===== src/rtl/multi_port_queue.sv =====
// Circular FIFO accepting up to ENQ_WIDTH entries and releasing up to DEQ_WIDTH entries per cycle.
// Provides an occupancy count, an almost-full flag and a combinational head-window read port.
module multi_port_queue #(
  parameter int QUEUE_WIDTH       = 32,
  parameter int QUEUE_DEPTH       = 16,
  parameter int ENQ_WIDTH         = 2,
  parameter int DEQ_WIDTH         = 2,
  parameter int ALMOST_FULL_SLACK = 2,
  localparam int PTR_W = $clog2(QUEUE_DEPTH) + 1,
  localparam int CNT_W = $clog2(QUEUE_DEPTH + 1),
  localparam int EC_W  = $clog2(ENQ_WIDTH + 1),
  localparam int DC_W  = $clog2(DEQ_WIDTH + 1)
) (
  input  logic                                  clk,
  input  logic                                  rst,
  input  logic                                  flush,
  input  logic [EC_W-1:0]                       enq_count,
  input  logic [ENQ_WIDTH-1:0][QUEUE_WIDTH-1:0] enqueue_wdata,
  output logic                                  enq_accept,
  input  logic [DC_W-1:0]                       deq_count,
  output logic [DEQ_WIDTH-1:0][QUEUE_WIDTH-1:0] dequeue_rdata,
  output logic [DEQ_WIDTH-1:0]                  dequeue_valid,
  output logic [CNT_W-1:0]                      count,
  output logic                                  is_empty,
  output logic                                  is_full,
  output logic                                  almost_full
);

  localparam int IDX_W = PTR_W - 1;

  logic [PTR_W-1:0]       head_q, head_d;
  logic [PTR_W-1:0]       tail_q, tail_d;
  logic [QUEUE_WIDTH-1:0] mem_q [QUEUE_DEPTH];
  logic [QUEUE_WIDTH-1:0] mem_d [QUEUE_DEPTH];

  logic [PTR_W-1:0] occ;
  logic [PTR_W-1:0] deq_ext;
  logic [PTR_W-1:0] popped;
  logic [CNT_W-1:0] free_slots;

  // The wrap bit makes tail - head span 0..QUEUE_DEPTH without ambiguity.
  assign occ        = tail_q - head_q;
  assign count      = CNT_W'(occ);
  assign free_slots = CNT_W'(QUEUE_DEPTH) - count;
  assign is_empty   = (count == '0);
  assign is_full    = (count == CNT_W'(QUEUE_DEPTH));
  assign almost_full = (32'(free_slots) < 32'(ALMOST_FULL_SLACK));

  // Room is judged before any same-cycle pop; out-of-range offers are never accepted.
  assign enq_accept = !flush && (enq_count != '0)
                      && (32'(enq_count) <= 32'(ENQ_WIDTH))
                      && (32'(enq_count) <= 32'(free_slots));

  assign deq_ext = PTR_W'(deq_count);
  assign popped  = (deq_ext < occ) ? deq_ext : occ;

  always_comb begin
    head_d = head_q + popped;
    tail_d = enq_accept ? tail_q + PTR_W'(enq_count) : tail_q;
    if (flush) begin
      head_d = '0;
      tail_d = '0;
    end
  end

  always_ff @(posedge clk or posedge rst) begin
    if (rst) begin
      head_q <= '0;
      tail_q <= '0;
    end else begin
      head_q <= head_d;
      tail_q <= tail_d;
    end
  end

  // Storage is deliberately left out of reset; only the pointers define validity.
  always_comb begin
    mem_d = mem_q;
    for (int k = 0; k < ENQ_WIDTH; k++) begin
      if (enq_accept && (k < int'(enq_count))) begin
        mem_d[tail_q[IDX_W-1:0] + IDX_W'(k)] = enqueue_wdata[k];
      end
    end
  end

  always_ff @(posedge clk) begin
    mem_q <= mem_d;
  end

  always_comb begin
    dequeue_rdata = '0;
    dequeue_valid = '0;
    for (int i = 0; i < DEQ_WIDTH; i++) begin
      if (count > CNT_W'(i)) begin
        dequeue_valid[i] = 1'b1;
        dequeue_rdata[i] = mem_q[head_q[IDX_W-1:0] + IDX_W'(i)];
      end
    end
  end

  a_enq_count_legal: assert property (@(posedge clk) disable iff (rst)
    (32'(enq_count) <= 32'(ENQ_WIDTH)));

endmodule


===== config.mk =====
export PLATFORM = asap7
export DESIGN_NAME = multi_port_queue
export DESIGN_NICKNAME = d
export VERILOG_FILES = /design/src/rtl/multi_port_queue.sv
export SDC_FILE = /design/constraint.sdc
export NUM_CORES = 2
export LEC_CHECK = 0
export BUFFER_PORTS_ARGS = -buffer_cell BUFx2_ASAP7_75t_R
export CAP_MARGIN = 5
export CORE_UTILIZATION = 40
export CORNER = BC
export DETAILED_ROUTE_END_ITERATION = 10
export PLACE_DENSITY = 0.67
export RECOVER_POWER = 25
export REMOVE_ABC_BUFFERS = 1
export SYNTH_ARGS = -nofsm -noshare
export SYNTH_HDL_FRONTEND = slang
export SYNTH_SLANG_ARGS = --single-unit

===== constraint.sdc =====
# times in ps, capacitances in fF
create_clock -name clk -period 665 [get_ports clk]
set_input_delay 66.5 -clock clk [delete_from_list [all_inputs] [get_ports clk]]
set_output_delay 66.5 -clock clk [all_outputs]
set_load 2 [all_outputs]

# [Yosys cells after proc, flatten, opt, wreduce, memory -nomap -nowiden]
# Index checks and enable logic that the tools add are counted.
[word_totals] register_bits=522 latchBits=0 ramBits=0 mem_bits_ro=0 input_bits=71 out_inout_bits=75 elab_cells=76 n_memories=0
[classes] add_sub_neg=6 mul=0 n_div=0 n_lt_le_gt_ge=14 n_eq_ne=1 shift=0 muxes=22 bitwise=4 reduce_logical=11
[op_table] operator="512-bit bitwise mux" count=2
[op_table] operator="512-bit two-way mux" count=2
[op_table] operator="32-bit binary-select mux with 4-bit select" count=2
[op_table] operator="32-bit demux with 4-bit select" count=2
[op_table] operator="32-bit two-way mux" count=8
[op_table] operator="5-bit >= comparator (second input constant)" count=4
[op_table] operator="5-bit two-way mux" count=4
[op_table] operator="4-bit inverter with 5-bit output" count=4
[op_table] operator="5-bit by 1-bit > comparator with 1-bit output (second input constant)" count=2
[op_table] operator="5-bit by 1-bit < comparator with 1-bit output (second input constant)" count=2
[op_table] operator="4-bit by 1-bit adder with 4-bit output (second input constant)" count=2
[op_table] operator="1-bit logical AND" count=7
[op_table] operator="5-bit by 2-bit adder with 5-bit output" count=1
[op_table] operator="5-bit adder" count=1
[op_table] operator="5-bit equality test (second input constant)" count=1
[op_table] operator="2-bit by 5-bit <= comparator with 1-bit output" count=1
[op_table] operator="5-bit zero test" count=1
[op_table] operator="2-bit by 5-bit < comparator with 1-bit output" count=1
[op_table] operator="5-bit by 2-bit < comparator with 1-bit output (second input constant)" count=1
[op_table] operator="5-bit subtractor" count=1
[op_table] operator="5-bit subtractor (first input constant)" count=1
[op_table] operator="1-bit by 2-bit < comparator with 1-bit output (first input constant)" count=2
[op_table] operator="2-bit nonzero test" count=2
[op_table] operator="2-bit <= comparator (second input constant)" count=1
[op_table] operator="2 further kinds" count=3

# [Depth between registers and ports, before layout]
[logic_depth] depth_word=9 mapped_depth=20 mapped_depth_nobuf=14

# [Worst setup path before layout]
# Ideal clock, no wire load.
[synth_path] path_type="reg-to-output" startpoint="register head_q[0]" endpoint="output dequeue_rdata[13] (netlist bit)" t_arrival_ps=463.4 t_required_ps=598.5 slack_ps=135.1 stages_incl_launch_ff=16 n_path_buf=6 cell_sequence="DFFASRHQNx1 BUFx2 INVx1 BUFx2 BUFx2 BUFx2 BUFx2 NAND2x1 FAx1 FAx1 OR2x2 AO21x1 OR2x2 BUFx2 INVx1 NOR2x1"
[synth_rtl] element="start: declaration" line_no="31" text="logic [PTR_W-1:0] head_q, head_d;"
[synth_rtl] element="start signal: assignment" line_no="68" text="head_q <= '0;"
[synth_rtl] element="start signal: assignment" line_no="71" text="head_q <= head_d;"
[synth_rtl] element="end: declaration" line_no="21" text="output logic [DEQ_WIDTH-1:0][QUEUE_WIDTH-1:0] dequeue_rdata,"

# [Worst setup path after layout]
[layout_path] startpoint="register head_q[0]" endpoint="register mem_q[498] (netlist bit)"
[layout_between] elab_chain_cells=8 word_cells_on_any_way=9 classes_between="2 x add/sub; 1 x order compare; 3 x mux; 3 x reduce/logical"
[layout_lines] element="5-bit subtractor *" line_no="42" text="assign occ = tail_q - head_q;"
[layout_lines] element="5-bit subtractor *" line_no="44" text="assign free_slots = CNT_W'(QUEUE_DEPTH) - count;"
[layout_lines] element="2-bit by 5-bit <= comparator with 1-bit output *" line_no="52" text="&& (32'(enq_count) <= 32'(free_slots));"
[layout_lines] element="1-bit logical AND *" line_no="52"
[layout_lines] element="1-bit logical AND" line_no="80" text="if (enq_accept && (k < int'(enq_count))) begin"
[layout_lines] element="512-bit two-way mux" line_no="80"
[layout_lines] element="512-bit bitwise mux" line_no="81" text="mem_d[tail_q[IDX_W-1:0] + IDX_W'(k)] = enqueue_wdata[k];"
[layout_lines] element="512-bit two-way mux *" line_no="80"
[layout_lines] element="end signal: assignment" line_no="87" text="mem_q <= mem_d;"
[layout_lines] element="end: declaration" line_no="33" text="logic [QUEUE_WIDTH-1:0] mem_q [QUEUE_DEPTH];"
# Every way passes the cells marked *; elsewhere a longest branch is shown, timed or not.
# A chain may end at the register's enable or synchronous reset.

==> impl_metrics.tcl <==
set metrics [dict create \
    status "finished with violations" \
    violations "capacitance limit, slew limit" \
    clk_latency_ps 87 \
    worst_path_largest_cell_delay_ps 94 \
    hp-class "input pin to register" \
    end_kind "register" \
    area_growth_syn_to_layout_pct -0.0103 \
    cts_tree "built" \
    synth_cells 4747 \
    setup_ws_ps 11.2 \
    crit_family "buffers and inverters" \
    fin_setup_tns_ps 0 \
    die_width_um 39.8 \
    htree_levels 1 \
    layout-drive-gt1-share_pct 32.4 \
    vdd_drop_max_mv 7.08 \
    design_area_sq_um 570 \
    max_freq_mhz 1530 \
    port_buffers 145 \
    drc 0 \
    reg2reg_depth 9 \
    nFillCells 6869 \
    post-route-period-util_pct 98.3 \
    cts_setup_buffers 0 \
    synth_seq_cells 522 \
    yosysWarnings 1 \
    path_cells "BUFx6f > BUFx2 > XNOR2x2 > OR3x1 > AND2x2 > AO21x1 > BUFx3 > AO21x1 > AOI22x1" \
    p_leak_uw 0.392 \
    antenna_cells 0 \
    seqCellArea_sq_um 153 \
    worstPathMaxFanout 108 \
    syn_area_per_cell_sq_um 0.120 \
    dp_hpwl_mm 11.7 \
    wirelength_mm 21.8 \
    track_usage_pct 15.7 \
    crit_buf_inv 3 \
    tightest_slew_ps 406 \
    synth-seq-area-share_pct 26.8 \
    firstDrtPassIters 5 \
    cp-start-kind "register" \
    cp.arrival_ps 721 \
    io_pins 146 \
    synth_area_sq_um 570 \
    async_reset_ff_share_pct 1.92 \
    clk_pin_slew_worst_paths_ps 14 \
    place_area_sq_um 557 \
    hold_viol 0 \
    synthDistinctLibCells 51 \
    ys.flop_type "DFFHQNx1" \
    required_ps 732 \
    setup_viol 0 \
    core_area_sq_um 1410 \
    worstHoldPathCells 3 \
    clock_tree.buffer_depth 3 \
    routedWlPerCell_um 4.55 \
    ant_nets 0 \
    rsz0062_at_grt "no" \
    grt_max_degree 111 \
    overflow 0 \
    path_common_cell "AO21x1" \
    fin_worst_skew_ps 13.9 \
    slew_viol_final 110 \
    maxCapViolCount 3 \
    multi_input_area_sq_um 365 \
    grt_pass1_vias 41500 \
    worstSetupPathType "register to register" \
    clock-sinks 522 \
    clockRootBuffer "BUFx8" \
    place.gp.congestion 0.602 \
    fin_cells 4802 \
    vias 51000 \
    fin_util_pct 40.3 \
    maxSlewHeadroom_pct -26.9 \
    nets 4506 \
    power_density_nw_per_um2 13900 \
    viasPerCell 10.6 \
    cp_num_cells 9 \
    place_ws_ps 90.3 \
    critical-path-slowest-cell "BUFx2" \
    initial_core_util_pct 40.3 \
    die_h_um 39.8 \
    fp.dieArea_sq_um 1580 \
    grt_pass1_wl_mm 29.3 \
    cts_inserted_buffers 29 \
    fin_crit_ps 654 \
    drtIter0Drc 1389 \
    rows 139 \
    dp_cells 4744 \
]
[metal layers]
layer  GRT usage, %  share of wire, %  wire length [um]  vias to the layer above
M7           0.0667             0.046                10                        -
M6                0             0.037                 8                        2
M5             3.85               4.1               890                       17
M4             6.14                18              3970                      680
M3             32.3                48             10400                     5692
M2             34.3                30              6520                    28000
M1                -                 -                 -                    16600
[worst min-delay path: stages]
cell	delay, ps
BUFx2	10
BUFx2	15
NOR2x1	9
[synth_stat cells (31+ instances only)]
library cell,count,area [sq um]
AO21x1,703,61.5
BUFx2,565,41.2
DFFHQNx1,512,149
NAND2x1,410,35.9
AND2x2,298,26.1
OA21x2,278,28.4
AOI22x1,243,35.4
OA22x2,239,34.8
NOR2x1,220,19.2
OA211x2,199,23.2
INVx1,174,7.61
OR3x1,170,14.9
AND3x1,146,12.8
AOI21x1,120,14.0
AO22x1,111,14.6
AO32x1,69,8.05
OA222x2,66,11.5
OAI21x1,38,4.43
AO221x1,31,4.52
[cell usage in the layout, fill, tap and decap left out, types with 5 or more instances in the layout]
| cell | count |
|---|---|
| AO21x1 | 703 |
| DFFHQNx1 | 512 |
| NAND2x1 | 408 |
| AND2x2 | 299 |
| OA21x2 | 278 |
| AOI22x1 | 243 |
| OA22x2 | 239 |
| NOR2x1 | 214 |
| OA211x2 | 199 |
| INVx1 | 172 |
| OR3x1 | 170 |
| BUFx2 | 158 |
| AND3x1 | 141 |
| AOI21x1 | 120 |
| AO22x1 | 111 |
| AO32x1 | 69 |
| OA222x2 | 66 |
| BUFx3 | 57 |
| OAI21x1 | 38 |
| AO221x1 | 31 |
| BUFx16f | 26 |
| BUFx6f | 26 |
| OR2x2 | 24 |
| AOI211x1 | 16 |
| OAI22x1 | 14 |
| DFFASRHQNx1 | 10 |
| TIEHIx1 | 10 |
| AND4x1 | 9 |
| OR4x1 | 8 |
| AND3x2 | 7 |
| XNOR2x2 | 6 |
| INVx3 | 6 |
| NOR2x2 | 6 |
| BUFx12 | 6 |
| OA31x2 | 5 |
[cell type report]
class | instances | area share, %
tie | 10 | 0.0767
tap | 348 | 1.78
inverter | 177 | 1.38
multi-input combinational | 3454 | 64.1
timing repair buffer | 237 | 3.51
sequential | 522 | 26.9
clock inverter | 10 | 0.194
clock buffer | 44 | 2.12
[sequential cells by signal, summed over array words and instances (netlist names)]
signal  count
head_q      5
mem_q     512
tail_q      5
[worst paths after layout]
kind,startpoint,end,slack [ps]
hold reg to reg,mem_q[451],mem_q[451],45
setup / recovery,head_q[0],mem_q[498],11
max in group asynchronous,rst,tail_q[1],626
hold / removal,flush,head_q[1],4
min in group asynchronous,rst,tail_q[4],13
setup reg to reg,head_q[0],mem_q[498],11
[power breakdown]
| part | total (uW) | internal [uW] | switching (uW) |
|---|---|---|---|
| combinational | 4770 | 2290 | 2480 |
| sequential | 2140 | 1830 | 311 |
| clock | 1020 | 532 | 489 |
| total | 7930 | 4660 | 3280 |
[metrics by stage]
step	hold slack, ps	total power, uW
2_1_floorplan	43.7	6110
3_3_place_gp	44.4	6860
3_5_place_dp	44.6	6880
4_1_cts	0.507	7850
5_1_grt	0.487	8090
6_report	4.25	7930
[what timing repair did]
action                     CTS  global route
gates resized for setup      1             0
setup endpoints to repair    3             0
hold endpoints to repair    15             0
hold buffers                 4             0
[kinds of logic (layout without fill, tap and decap cells)]
kind of cell	count (synthesis)	after routing	synth area share, %
xor gates and xnor gates	11	11	0.312
buffers and inverters	770	468	9.14
DFF	522	522	26.8
other	1	10	0.00767
AOI/OAI and AO/OA	2141	2141	43.5
and+or+nand+nor	1297	1297	20.0
adders and majority gates	5	5	0.166
No activity file was read; power rests on OpenSTA's default activity.
